`config.mk`:
```
export PLATFORM = asap7
export DESIGN_NAME = axis_width_downconverter
export DESIGN_NICKNAME = d
export VERILOG_FILES = /design/src/rtl/axis_width_downconverter_pkg.sv /design/src/rtl/axis_width_downconverter.sv
export SDC_FILE = /design/constraint.sdc
export NUM_CORES = 1
export LEC_CHECK = 0
export ABC_AREA = 1
export BUFFER_PORTS_ARGS = -buffer_cell BUFx2_ASAP7_75t_R
export CAP_MARGIN = 30
export CORE_UTILIZATION = 51
export CORNER = BC
export CTS_CLUSTER_DIAMETER = 20
export CTS_CLUSTER_SIZE = 10
export DETAILED_ROUTE_END_ITERATION = 12
export PLACE_DENSITY = 0.81
export SYNTH_ARGS = -nofsm -noshare
export SYNTH_HDL_FRONTEND = slang
export SYNTH_SLANG_ARGS = --single-unit
```
`constraint.sdc`:
```
# times in ps, capacitances in fF
create_clock -name clock -period 184 [get_ports clock]
set_input_delay 9.2 -clock clock [delete_from_list [all_inputs] [get_ports clock]]
set_output_delay 9.2 -clock clock [all_outputs]
set_load 5 [all_outputs]
```
`src/rtl/axis_width_downconverter_pkg.sv`:
```
// Shared types and elaboration helpers for the AXI-stream width downconverter.
package axis_width_downconverter_pkg;

    typedef enum logic {
        IDLE,
        SHIFT
    } dwc_state_e;

    function automatic int unsigned chunk_ratio(input int unsigned in_w, input int unsigned out_w);
        return in_w / out_w;
    endfunction

    // Input must split into a whole number (at least two) of output chunks.
    function automatic bit widths_ok(input int unsigned in_w, input int unsigned out_w);
        return (out_w > 0) && ((in_w % out_w) == 0) && ((in_w / out_w) >= 2);
    endfunction

endpackage

```
`src/rtl/axis_width_downconverter.sv`:
```
// Splits each full-width AXI-stream word into RATIO narrower chunks, with
// zero-bubble back-to-back words and tlast on the final chunk of a tlast word.
module axis_width_downconverter
    import axis_width_downconverter_pkg::*;
#(
    parameter int INPUT_DATA_WIDTH  = 32,
    parameter int OUTPUT_DATA_WIDTH = 8,
    parameter bit MSB_FIRST         = 1'b1
) (
    input  logic                         clock,
    input  logic                         reset,
    input  logic [INPUT_DATA_WIDTH-1:0]  data_in,
    input  logic                         data_in_valid,
    input  logic                         data_in_tlast,
    output logic                         data_in_ready,
    output logic [OUTPUT_DATA_WIDTH-1:0] data_out,
    output logic                         data_out_valid,
    output logic                         data_out_tlast,
    input  logic                         data_out_ready,
    output logic                         busy
);

    localparam int unsigned RATIO = chunk_ratio(INPUT_DATA_WIDTH, OUTPUT_DATA_WIDTH);
    localparam int CNT_W = (RATIO > 1) ? $clog2(RATIO) : 1;
    localparam logic [CNT_W-1:0] LAST_CNT = CNT_W'(RATIO - 1);

    if (!widths_ok(INPUT_DATA_WIDTH, OUTPUT_DATA_WIDTH)) begin : g_width_check
        $error("INPUT_DATA_WIDTH must be a multiple (>=2x) of OUTPUT_DATA_WIDTH");
    end

    dwc_state_e                  state_q, state_d;
    logic [INPUT_DATA_WIDTH-1:0] shift_reg_q, shift_reg_d;
    logic [CNT_W-1:0]            chunk_cnt_q, chunk_cnt_d;
    logic                        held_last_q, held_last_d;
    logic                        out_valid_q, out_valid_d;
    logic                        out_tlast_q, out_tlast_d;

    logic             last_chunk;
    logic             handshake;
    logic             load;
    logic [CNT_W-1:0] next_cnt;

    assign last_chunk = (chunk_cnt_q == LAST_CNT);
    assign handshake  = out_valid_q & data_out_ready;
    assign next_cnt   = chunk_cnt_q + 1'b1;

    // Ready reaches back through data_out_ready so a waiting word loads in the last-chunk cycle.
    always_comb begin
        data_in_ready = reset & ((state_q == IDLE) |
                                 ((state_q == SHIFT) & last_chunk & data_out_ready));
    end

    assign load = data_in_ready & data_in_valid;

    always_comb begin
        state_d     = state_q;
        shift_reg_d = shift_reg_q;
        chunk_cnt_d = chunk_cnt_q;
        held_last_d = held_last_q;
        out_valid_d = out_valid_q;
        out_tlast_d = out_tlast_q;
        if (load) begin
            shift_reg_d = data_in;
            held_last_d = data_in_tlast;
            chunk_cnt_d = '0;
            out_valid_d = 1'b1;
            out_tlast_d = 1'b0;
            state_d     = SHIFT;
        end else if (handshake) begin
            if (last_chunk) begin
                out_valid_d = 1'b0;
                out_tlast_d = 1'b0;
                state_d     = IDLE;
            end else begin
                shift_reg_d = MSB_FIRST ? (shift_reg_q << OUTPUT_DATA_WIDTH)
                                        : (shift_reg_q >> OUTPUT_DATA_WIDTH);
                chunk_cnt_d = next_cnt;
                out_tlast_d = held_last_q & (next_cnt == LAST_CNT);
            end
        end
    end

    always_ff @(posedge clock) begin
        if (!reset) begin
            state_q     <= IDLE;
            shift_reg_q <= '0;
            chunk_cnt_q <= '0;
            held_last_q <= 1'b0;
            out_valid_q <= 1'b0;
            out_tlast_q <= 1'b0;
        end else begin
            state_q     <= state_d;
            shift_reg_q <= shift_reg_d;
            chunk_cnt_q <= chunk_cnt_d;
            held_last_q <= held_last_d;
            out_valid_q <= out_valid_d;
            out_tlast_q <= out_tlast_d;
        end
    end

    // The current chunk always sits at the leading end of the shift register.
    assign data_out       = MSB_FIRST ? shift_reg_q[INPUT_DATA_WIDTH-1 -: OUTPUT_DATA_WIDTH]
                                      : shift_reg_q[OUTPUT_DATA_WIDTH-1:0];
    assign data_out_valid = out_valid_q;
    assign data_out_tlast = out_tlast_q;
    assign busy           = (state_q == SHIFT);

endmodule
```
* After elaboration in Yosys (flattened, before gate mapping)
Index checks and enable logic that the tools add are counted.
** Storage, ports and cells
- Register bits :: 37
- Bits in latches :: 0
- RAM bits :: 0
- Bits in read-only memories :: 0
- Bits of input ports :: 37
- Word-level logic and storage cells :: 32
- Memories :: 0
** Operators by class
- $add $sub $neg :: 1
- Multiply operators :: 0
- Div/mod/pow operators :: 0
- $lt $le $gt $ge :: 0
- Eq/ne operators :: 3
- Shift-type cells :: 0
- Mux-type cells :: 7
- Bitwise gates (word level) :: 10
- Reductions and logical operators :: 6
** Operator list (count)
- 32-bit 2-to-1 mux :: 3
- 1-bit AND :: 6
- 2-bit AND reduction :: 3
- 2-bit equality test, second input constant :: 2
- 1-bit 2-to-1 mux :: 4
- 2-bit nonzero test :: 2
- 1-bit NOT :: 3
- 2-bit by 1-bit adder with 2-bit output, second input constant :: 1
- 2-bit by 1-bit != test with 1-bit output, second input constant :: 1
- 2-bit OR reduction :: 1
- 1-bit bitwise OR :: 1

* Longest topological paths before layout
Gate-level depths: netlist of run 1.
- Word-level depth :: 8
- Mapped depth :: 8
- Depth with buffers taken out :: 7

* Worst setup path before layout of run 1
No wires, ideal clock.
- Path kind :: reg-to-reg
- Start point :: register chunk_cnt_q[0]
- End point :: register chunk_cnt_q[1]
- Arrival :: 171.2 ps
- Data required time :: 168.9 ps
- Slack :: -2.3 ps
- Stages on the path, launching flop included :: 6
- Buffers on the path :: 0
- Clock period less this slack :: 186.3 ps
- Cell sequence :: DFFHQNx1 NOR3x1 OAI21x1 NOR2x1 NOR2x1 OA21x2
** Between the ends
- Longest elaborated chain between the ends :: 7
** RTL lines
- from (decl) :: line axis_width_downconverter.sv:33 : logic [CNT_W-1:0] chunk_cnt_q, chunk_cnt_d;
- from (signal assigned) :: line axis_width_downconverter.sv:94 : chunk_cnt_q <= chunk_cnt_d;
- 2-bit equality test :: line axis_width_downconverter.sv:43 : assign last_chunk = (chunk_cnt_q == LAST_CNT);
- 1-bit AND (2 in a row) :: line axis_width_downconverter.sv:50 : ((state_q == SHIFT) & last_chunk & data_out_ready));
- 1-bit bitwise OR :: line axis_width_downconverter.sv:49 : data_in_ready = reset & ((state_q == IDLE) |
- 1-bit AND :: line axis_width_downconverter.sv:49
- 1-bit AND :: line axis_width_downconverter.sv:53 : assign load = data_in_ready & data_in_valid;
- 2-bit OR reduction (no line)
Several ways; a longest one is shown, not always the timed one.
A chain may end at the register's enable or synchronous reset.

* Worst setup path after layout of run 1
- Start point :: register chunk_cnt_q[0]
- End point :: register shift_reg_q[19]
** Between the ends
- Longest elaborated chain between the ends :: 8
** RTL lines
- 2-bit equality test * :: line axis_width_downconverter.sv:43
- 1-bit AND (2 in a row) :: line axis_width_downconverter.sv:50
- 1-bit bitwise OR :: line axis_width_downconverter.sv:49
- 1-bit AND :: line axis_width_downconverter.sv:49
- 1-bit AND :: line axis_width_downconverter.sv:53
- 2-bit by 1-bit != test with 1-bit output (no line) / 2-bit nonzero test (equally long branches)
- 2-bit AND reduction (no line)
- to (signal assigned) :: line axis_width_downconverter.sv:93 : shift_reg_q <= shift_reg_d;
- to (decl) :: line axis_width_downconverter.sv:32 : logic [INPUT_DATA_WIDTH-1:0] shift_reg_q, shift_reg_d;
Every way passes the cells marked *; elsewhere a longest branch is shown, timed or not.

==> results.ini, run 1 <==
[outcome]
outcome = complete, no violations

[drt]
wire_per_inst_um = 1.345
firstDrtPassIters = 3
drc = 0
vias = 2548
viasPerCell = 5.398
initialDrtViolationCount = 29
antenna_left = 0
wirelength_um = 635

[critical_path]
slowest_delay_ps = 48
worstPathRequired_ps = 212
cp-start-kind = flip-flop
crit_chain = NOR2x2, NAND2x2, AOI21x1, BUFx3, NAND3x1, NAND2x1, AOI21x1
crit_family = simple AND/OR/NAND/NOR gates
r2r-start = chunk_cnt_q[0]
cp-end-kind = flip-flop
slowest_stage = DFFHQNx2
crit_top_cell = AOI21x1
reg2reg_to = shift_reg_q[19]
worst-path-buf-inv = 1
reg2reg_depth = 7
reg2reg_slack_ps = 7
critPathKind = reg2reg
worstPathMaxFanout = 13
critPathArrivalTime_ps = 206

[floorplanning]
initial_core_util_pct = 51.65
fp.dieW_um = 10.45
die-area_sq_um = 109.2
core-area_sq_um = 70.51
die_height_um = 10.45
rows = 31
pin_count = 49

[min_path]
whs_path_depth = 4
min_path_type = in2reg
hold_end = chunk_cnt_q[0]
hp-start = reset

[logic_synthesis]
syn_inst = 318
synth-seq-area-share_pct = 29.62
async_reset_ff_share_pct = 0
yosys.area.top_type = DFFHQNx1
yosysTopAreaCellShare_pct = 29.62
synth.distinct_cells = 19
syn_area_sq_um = 36.42
ys.warnings.count = 1
synthTopCellsByArea = DFFHQNx1 30%, NAND2x1 22%, AOI21x1 11%
syn_nets = 355
syn_area_per_cell_sq_um = 0.1145
synth_seq_cells = 37
synth_ff_type = DFFHQNx1

[sta]
worst_pin_slew_ps = 107.3
relSlewSlack_pct = 66.46
slew_violations = 0
timing.fmax_mhz = 5637
hold_viol_final = 0
final.setup.tns_ps = 0
skew_ps = 3.986
period_needed_ps = 177.4
period_share_pct = 96.41
setup_viol = 0
rsz0062_at_grt = false

[layout]
nets = 446
drive_gt1_share_pct = 31.95
antennaDiodeCount = 0
final_cell_area_sq_um = 45.71
area_growth_pct = 25.50

[clock_network]
cts.sinks = 37
tritoncts = done
cts-buffers-inserted = 5
htreeDepth = 2
cts_root_buf = BUFx2
clk_pin_slew_ps = 24
clock_latency_ps = 40
clock_path_buffers = 2

[placement]
dp.final_hpwl_um = 444.7
globalplace.congestion = 0.5262
port_buffers = 48
place_area_sq_um = 40.84

[global_route]
grt_start_max_net_pins = 34
track_usage_pct = 7.963
grt_pass1_wl_um = 1138
first_global_vias = 2733
overflow = 0

[pwr]
leakage_nw = 27.48
p_total_uw = 772.0
powerDensity_mw_per_mm2 = 16890
ir_drop_mv = 3.806

[flow_run]
drv_cap = 0

## placed cells by master (no fill, tap or decap)
master     n
NOR3x1     1
DFFHQNx2   2
NAND2x1   91
OA21x2     2
OAI22x1    1
NOR2x1     3
NAND2x2    1
AND5x1     1
XOR2x2     1
AOI21x1   34
BUFx6f     7
INVx1     63
NOR2x2     3
NAND3x1   24
INVx3      1
BUFx2     99
OAI21x1   25
AND2x2     2
DFFHQNx1  35
BUFx3     11
BUFx12     2
AO21x1     1
## flip-flops by register name (all words and copies together), names as in the netlist
name / flops
held_last_q: 1
shift_reg_q: 32
data_out_tlast: 1
chunk_cnt_q: 2
data_out_valid: 1
## cell type report
cell class | count | area (sq um)
clock buffers | 8 | 0.9040
repair buffers | 111 | 8.763
well taps | 62 | 1.808
flip-flops and latches | 37 | 10.82
fillers | 383 | 24.80
multi-input cells | 190 | 20.59
inverters | 64 | 2.829
## layer usage
| metal | routed length, um | share of wire (%) | vias to the layer above | track usage, % |
|---|---|---|---|---|
| M7 | 0 | 0 | - | 0 |
| M6 | 0 | 0 | 0 | 0 |
| M5 | 20 | 3.1 | 0 | 2.294 |
| M4 | 49 | 7.7 | 30 | 2.976 |
| M3 | 343 | 54 | 91 | 17.58 |
| M2 | 222 | 35 | 1291 | 15.63 |
| M1 | - | - | 1136 | - |
## stage by stage
step	hold WS (ps)	worst slack, ps	std cells	util, %
finish	5.357	6.601	472	64.83
global route	4.641	1.191	472	64.83
CTS	4.881	6.620	471	64.54
detailed placement	24.12	6.444	414	57.92
global placement	23.30	9.339	414	57.92
floorplan	10.85	3.017	318	-
## worst reg2reg max path: cells and delay by family, from the launching register on
| kind | cells | stage delay [ps] |
|---|---|---|
| buffers and inverters | 1 | 33 |
| DFF | 1 | 48 |
| AOI/OAI and AO/OA | 2 | 26 |
| and+or+nand+nor | 4 | 60 |
## worst max-delay path by stage
| stage | depth (start not counted) | startpoint | end | slack (ps) |
|---|---|---|---|---|
| CTS | 5 | chunk_cnt_q[0] | data_in_ready | 7 |
| floorplan | 7 | data_out_valid | shift_reg_q[1] | 3 |
| global route | 5 | data_out_valid | data_in_ready | 1 |
| detailed placement | 7 | chunk_cnt_q[0] | shift_reg_q[19] | 6 |
| finish | 7 | chunk_cnt_q[0] | shift_reg_q[19] | 7 |
| global placement | 7 | chunk_cnt_q[0] | shift_reg_q[19] | 9 |
## power breakdown
part	internal (mW)	leakage, nW	switching [mW]
combinational	0.0871	20.6	0.132
clock	0.117	0.718	0.105
sequential	0.325	6.12	0.00611
total	0.529	27.5	0.243
## Yosys cell counts, drive strengths merged (2+ instances only)
master and count:
NOR2 6, AOI21 34, OAI21 25, OA21 2, INV 64, AND2 2
NAND2 92, BUF 27, DFFHQN 37, NAND3 24
## logic make-up (layout without fill, tap and decap cells)
logic type             after synthesis  count (layout)  share of synthesized area (%)
AO/OA/AOI/OAI                       63              63                          20.10
XOR/XNOR                             1               1                         0.4404
buffers and inverters               91             183                          14.17
flip-flops                          37              37                          29.62
AND/OR/NAND/NOR                    126             126                          35.67
## repair_timing
item,CTS,global route
hold endpoints to repair,35,0
gates resized for setup,4,1
setup buffers,4,1
hold buffers,45,0
setup endpoints to repair,1,1
pin swaps,0,3
No activity file was read; power rests on OpenSTA's default activity.
==> run 2, diff against run 1 <==
--- a/config.mk
+++ b/config.mk
@@ -14,6 +14,7 @@
 export CTS_CLUSTER_SIZE = 10
 export DETAILED_ROUTE_END_ITERATION = 12
 export PLACE_DENSITY = 0.81
+export RECOVER_POWER = 100
 export SYNTH_ARGS = -nofsm -noshare
 export SYNTH_HDL_FRONTEND = slang
 export SYNTH_SLANG_ARGS = --single-unit
==> results.ini, run 2 (same netlist as run 1, synthesis figures left out) <==
[layout]
antennaDiodeCount = 0  ; unchanged
area_growth_pct = 25.34  ; was 25.50%
regMostFlops = shift_reg_q  ; unchanged
layout_common_cells = 99 x BUFx2, 91 x NAND2x1, 63 x INVx1  ; unchanged
mostFrequentLayoutCell = BUFx2  ; unchanged
largestRegisters = shift_reg_q: 32 flops, chunk_cnt_q: 2 flops  ; unchanged
largest_reg_flops = 32  ; unchanged
instances_no_fill = 472  ; unchanged
nets = 446  ; unchanged
fill_cells = 384  ; was 383
seqCellArea_sq_um = 10.82  ; unchanged
drive_gt1_share_pct = 31.71  ; was 31.95%
multi_input_area_sq_um = 20.53  ; was 20.59 sq um

[critical_path]
critPathArrivalTime_ps = 203  ; was 206 ps
crit_chain = NOR2x2, NAND2x2, AOI21x1, BUFx3, NAND3x1, NAND2x1, AOI21x1  ; unchanged
worst-path-buf-inv = 1  ; unchanged
slowest_stage = DFFHQNx2  ; unchanged
crit_family = simple AND/OR/NAND/NOR gates  ; unchanged
worstPathMaxFanout = 13  ; unchanged
worstPathRequired_ps = 210  ; was 212 ps
cp-start-kind = flip-flop  ; unchanged
critPathKind = reg2reg  ; unchanged
reg2reg_slack_ps = 7  ; about the same
slowest_delay_ps = 49  ; was 48 ps
cp-end-kind = flip-flop  ; unchanged
crit_top_cell = AOI21x1  ; unchanged

[global_route]
grt_use_m4_pct = 2.976  ; unchanged
grt_start_max_net_pins = 34  ; unchanged
track_usage_pct = 7.963  ; unchanged
gr-usage-m2_pct = 15.63  ; unchanged
busiest_layer = M3  ; unchanged
grt_util_m3_pct = 17.58  ; unchanged
grt_pass1_wl_um = 1138  ; unchanged
first_global_vias = 2733  ; unchanged
overflow = 0  ; unchanged

[clock_network]
clk_pin_slew_ps = 24  ; about the same
htreeDepth = 2  ; unchanged
cts.sinks = 37  ; unchanged
clock_latency_ps = 40  ; about the same
clock_path_buffers = 2  ; unchanged
cts-buffers-inserted = 5  ; unchanged
tritoncts = done  ; unchanged
cts_root_buf = BUFx2  ; unchanged

[placement]
port_buffers = 48  ; unchanged
dpl.cell_count = 414  ; unchanged
dp.final_hpwl_um = 444.7  ; unchanged
globalplace.congestion = 0.5262  ; unchanged
pre_cts_ws_ps = 6.444  ; unchanged

[drt]
vias = 2551  ; was 2548
initialDrtViolationCount = 29  ; unchanged
antenna_left = 0  ; unchanged
drc = 0  ; unchanged
wirelength_um = 636  ; was 635 um
firstDrtPassIters = 3  ; unchanged
wire_per_inst_um = 1.347  ; was 1.345 um
viasPerCell = 5.405  ; was 5.398

[sta]
timing.fmax_mhz = 5655  ; was 5637 MHz
hold_viol_final = 0  ; unchanged
skew_ps = 4.061  ; was 3.986 ps
final.setup.tns_ps = 0  ; unchanged
relSlewSlack_pct = 66.47  ; was 66.46%
setup_viol = 0  ; unchanged
worst_pin_slew_ps = 107.3  ; about the same
rsz0062_at_grt = false  ; unchanged
period_share_pct = 96.10  ; was 96.41%
period_needed_ps = 176.8  ; was 177.4 ps
setup_ws_ps = 7.177  ; was 6.601 ps
slew_violations = 0  ; unchanged

[floorplanning]
initial_core_util_pct = 51.65  ; unchanged
fp.dieW_um = 10.45  ; unchanged
rows = 31  ; unchanged
die_height_um = 10.45  ; unchanged
die-area_sq_um = 109.2  ; unchanged
pin_count = 49  ; unchanged
core-area_sq_um = 70.51  ; unchanged

[pwr]
p_total_uw = 771.3  ; was 772.0 uW
leakage_nw = 27.44  ; was 27.48 nW
powerDensity_mw_per_mm2 = 16890  ; about the same
ir_drop_mv = 3.796  ; was 3.806 mV

[flow_run]
drv_cap = 0  ; unchanged

[outcome]
outcome = complete, no violations  ; unchanged

[min_path]
min_path_type = in2reg  ; unchanged

## run 2: cell types whose count changed in the layout (fill, tap and decap cells not counted)
cell	before	now
NOR2x1	3	4
NOR2x2	3	2
## run 2: what timing repair did
action | 4_1_cts | 5_1_grt
cloned | 0 | 0
pin swaps | 0 | 3
hold buffers | 45 | 0
setup endpoints to repair | 1 | 1
resized for setup | 4 | 1
setup buffers | 4 | 1
hold endpoints to repair | 35 | 0
## run 2: area by class of cell
class / count / area share, %
clock buffers: 8 / 1.980
inverters: 64 / 6.196
multi-input cells: 190 / 44.97
flip-flops and latches: 37 / 23.70
well taps: 62 / 3.960
repair buffers: 111 / 19.20
## run 2: final timing paths
check,endpoint,cells after the start,start
hold / removal,chunk_cnt_q[0],4,reset
setup reg to reg,shift_reg_q[20],7,chunk_cnt_q[0]
hold reg to reg,held_last_q,2,held_last_q
setup / recovery,shift_reg_q[20],7,chunk_cnt_q[0]
## run 2: worst min-delay path, delay by kind of cell
family | cells | cell delay (ps)
buf+inv | 2 | 26
simple gates | 2 | 20
## run 2: through the flow
| stage | instance area [sq um] | hold slack (ps) | utilization, % |
|---|---|---|---|
| 6_report | 45.65 | 5.363 | 64.74 |
| 5_1_grt | 45.65 | 4.641 | 64.74 |
| 4_1_cts | 45.50 | 4.881 | 64.54 |
| 3_5_place_dp | 40.84 | 24.12 | 57.92 |
| 3_3_place_gp | 40.84 | 23.30 | 57.92 |
| 2_1_floorplan | 36.49 | 10.85 | - |
## run 2: report_power, final
part | internal (mW) | total, mW | switching, mW | leakage, nW
Sequential | 0.325 | 0.331 | 0.00612 | 6.12
Combinational | 0.0871 | 0.219 | 0.132 | 20.6
Clock | 0.117 | 0.222 | 0.105 | 0.718
Total | 0.529 | 0.771 | 0.243 | 27.4
## run 2: layer usage
metal | share of wire (%) | up-vias | wire length (um)
M7 | 0 | - | 0
M6 | 0 | 0 | 0
M5 | 3.1 | 0 | 20
M4 | 7.7 | 30 | 49
M3 | 54 | 93 | 344
M2 | 35 | 1292 | 222
M1 | - | 1136 | -
==> run 3, diff against run 2 <==
--- a/config.mk
+++ b/config.mk
@@ -13,7 +13,7 @@
 export CTS_CLUSTER_DIAMETER = 20
 export CTS_CLUSTER_SIZE = 10
 export DETAILED_ROUTE_END_ITERATION = 12
-export PLACE_DENSITY = 0.81
+export PLACE_DENSITY = 0.78
 export RECOVER_POWER = 100
 export SYNTH_ARGS = -nofsm -noshare
 export SYNTH_HDL_FRONTEND = slang
==> constraint.sdc (replaced) <==
# times in ps, capacitances in fF
create_clock -name clock -period 184 [get_ports clock]
set_input_delay 18.4 -clock clock [delete_from_list [all_inputs] [get_ports clock]]
set_output_delay 18.4 -clock clock [all_outputs]
set_load 5 [all_outputs]
==> results.ini, run 3 (same netlist as run 1, synthesis figures left out) <==
[layout]
mostFrequentLayoutCell = NAND2x1  ; was BUFx2
instances_no_fill = 439  ; was 472
area_growth_pct = 17.65  ; was 25.34%
antennaDiodeCount = 0  ; unchanged
layout_common_cells = 92 x NAND2x1, 64 x BUFx2, 63 x INVx1  ; was 99 x BUFx2, 91 x NAND2x1, 63 x INVx1
drive_gt1_share_pct = 25.46  ; was 31.71%
largestRegisters = shift_reg_q: 32 flops, chunk_cnt_q: 2 flops  ; unchanged
final_util_pct = 60.77  ; was 64.74%
regMostFlops = shift_reg_q  ; unchanged
largest_reg_flops = 32  ; unchanged
fill_cells = 413  ; was 384
nets = 413  ; was 446

[pwr]
powerDensity_mw_per_mm2 = 16250  ; was 16890 mW/mm^2
clock_power_share_pct = 23.4  ; was 28.7%
switching_share_pct = 34.04  ; was 31.45%
ir_drop_mv = 4.618  ; was 3.796 mV
p_comb_share_pct = 29.0  ; was 28.3%
p_sw_uw = 237.1  ; was 242.6 uW
pwr-share-seq_pct = 47.5  ; was 42.9%
leakage_nw = 25.49  ; was 27.44 nW
p_int_uw = 459.4  ; was 528.6 uW

[global_route]
overflow = 0  ; unchanged
track_usage_pct = 7.301  ; was 7.963%
grt_start_max_net_pins = 34  ; unchanged
first_global_vias = 2636  ; was 2733
grt_pass1_wl_um = 1052  ; was 1138 um

[critical_path]
crit_chain = NOR2x2, NAND2x1, AOI21x1, BUFx6f, BUFx3  ; was NOR2x2, NAND2x2, AOI21x1, BUFx3, NAND3x1, NAND2x1, AOI21x1
reg2reg_to = shift_reg_q[18]  ; was shift_reg_q[20]
reg2reg_slack_ps = 6  ; was 7 ps
crit_family = flip-flops  ; was simple AND/OR/NAND/NOR gates
worstPathRequired_ps = 166  ; was 210 ps
r2r-start = chunk_cnt_q[0]  ; unchanged
worst-path-buf-inv = 2  ; was 1
critPathKind = reg2out  ; was reg2reg
reg2reg_depth = 8  ; was 7
critPathArrivalTime_ps = 160  ; was 203 ps
worstPathMaxFanout = 3  ; was 13
cp-end-kind = output port  ; was flip-flop
cp-start-kind = flip-flop  ; unchanged
slowest_stage = DFFHQNx2  ; unchanged
slowest_delay_ps = 49  ; about the same

[drt]
antenna_left = 0  ; unchanged
wl_m2_um = 228  ; was 222 um
m3_length_um = 294  ; was 344 um
viasPerCell = 5.613  ; was 5.405
wirelength_um = 593  ; was 636 um
firstDrtPassIters = 2  ; was 3
topRoutingLayerUsed = M5  ; unchanged
vias = 2464  ; was 2551
m4_length_um = 44  ; was 49 um
drc = 0  ; unchanged
initialDrtViolationCount = 12  ; was 29
wire_per_inst_um = 1.351  ; was 1.347 um

[sta]
rsz0062_at_grt = false  ; unchanged
skew_ps = 3.098  ; was 4.061 ps
slew_violations = 0  ; unchanged
setup_viol = 0  ; unchanged
period_needed_ps = 178.4  ; was 176.8 ps
worst_pin_slew_ps = 73.50  ; was 107.3 ps
timing.fmax_mhz = 5607  ; was 5655 MHz
hold_viol_final = 0  ; unchanged
relSlewSlack_pct = 77.03  ; was 66.47%
final.setup.tns_ps = 0  ; unchanged
period_share_pct = 96.93  ; was 96.10%

[placement]
dp.final_hpwl_um = 443.1  ; was 444.7 um
dpl.cell_count = 415  ; was 414
port_buffers = 48  ; unchanged
globalplace.congestion = 0.5191  ; was 0.5262

[floorplanning]
initial_core_util_pct = 51.65  ; unchanged
die-area_sq_um = 109.2  ; unchanged
rows = 31  ; unchanged
die_height_um = 10.45  ; unchanged
core-area_sq_um = 70.51  ; unchanged
fp.dieW_um = 10.45  ; unchanged
pin_count = 49  ; unchanged

[clock_network]
tritoncts = done  ; unchanged
cts.sinks = 37  ; unchanged
cts-buffers-inserted = 5  ; unchanged
clock_latency_ps = 39  ; was 40 ps
htreeDepth = 2  ; unchanged
clk_pin_slew_ps = 26  ; was 24 ps
cts_root_buf = BUFx2  ; unchanged
clock_path_buffers = 2  ; unchanged

[min_path]
hp-start = data_in[29]  ; was reset
min_path_type = in2reg  ; unchanged
hold_end = shift_reg_q[29]  ; was chunk_cnt_q[0]
whs_path_depth = 5  ; was 4

[flow_run]
drv_cap = 0  ; unchanged

[outcome]
outcome = complete, no violations  ; unchanged

-- run 3: changes by cell type in the layout (fill, tap and decap cells not counted) --
| cell | before | now |
|---|---|---|
| BUFx2 | 99 | 64 |
| BUFx3 | 11 | 14 |
| BUFx12 | 2 | 0 |
| BUFx4f | 0 | 2 |
| BUFx6f | 7 | 5 |
| INVx3 | 1 | 2 |
| NAND2x1 | 91 | 92 |
| NAND2x2 | 1 | 0 |
-- run 3: repair_timing --
action / 4_1_cts / 5_1_grt
hold buffers: 11 / 0
setup endpoints to repair: 1 / 14
gates resized for setup: 1 / 2
setup buffers: 5 / 0
endpoints found under the hold margin: 10 / 0
pin swaps: 3 / 1
-- run 3: layer usage --
metal | vias up | GRT usage (%)
M7 | - | 0
M4 | 30 | 2.645
M1 | 1070 | -
M3 | 95 | 15.39
M2 | 1269 | 14.96
M6 | 0 | 0
M5 | 0 | 2.447
-- run 3: how the worst max path moves through the flow --
stage	from	end	slack, ps	cells after the start
after detailed placement	chunk_cnt_q[0]	shift_reg_q[14]	10	7
after global placement	chunk_cnt_q[0]	shift_reg_q[14]	12	7
after global routing	chunk_cnt_q[0]	data_in_ready	0.4	5
after floorplan	data_out_valid	shift_reg_q[1]	3	7
final	chunk_cnt_q[0]	data_in_ready	6	5
after CTS	chunk_cnt_q[0]	data_in_ready	1	5
-- run 3: worst register-to-register path, delay by kind of cell, from the launching register on --
kind | cells | stage delay [ps]
compound gates | 3 | 37
buf+inv | 2 | 40
flops | 1 | 49
simple gates | 3 | 40
-- run 3: power by group through the flow --
stage	logic, mW	clock network, mW	registers, mW
4_1_cts	0.203	0.166	0.331
2_1_floorplan	0.162	0	0.343
5_1_grt	0.212	0.174	0.332
3_3_place_gp	0.192	0	0.343
6_report	0.202	0.163	0.331
3_5_place_dp	0.193	0	0.344
-- run 3: per-stage QoR --
step / setup WS [ps] / instance area (sq um) / hold WS [ps] / total power, mW
after floorplan: 3.017 / 36.49 / 20.05 / 0.5050
after global placement: 12.19 / 40.93 / 32.44 / 0.5351
after detailed placement: 10.08 / 40.93 / 32.71 / 0.5368
after CTS: 1.345 / 42.87 / 3.211 / 0.7005
after global routing: 0.3519 / 42.85 / 2.161 / 0.7175
final: 5.646 / 42.85 / 4.380 / 0.6965
-- run 3: area by class of cell --
type | instances | area, sq um | share of cell area (%)
clock buffers | 7 | 0.5540 | 1.293
clock inverters | 1 | 0.07290 | 0.1701
inverters | 64 | 2.829 | 6.601
multi-input cells | 190 | 20.47 | 47.77
flip-flops and latches | 37 | 10.82 | 25.25
well taps | 62 | 1.808 | 4.219
repair buffers | 78 | 6.299 | 14.70
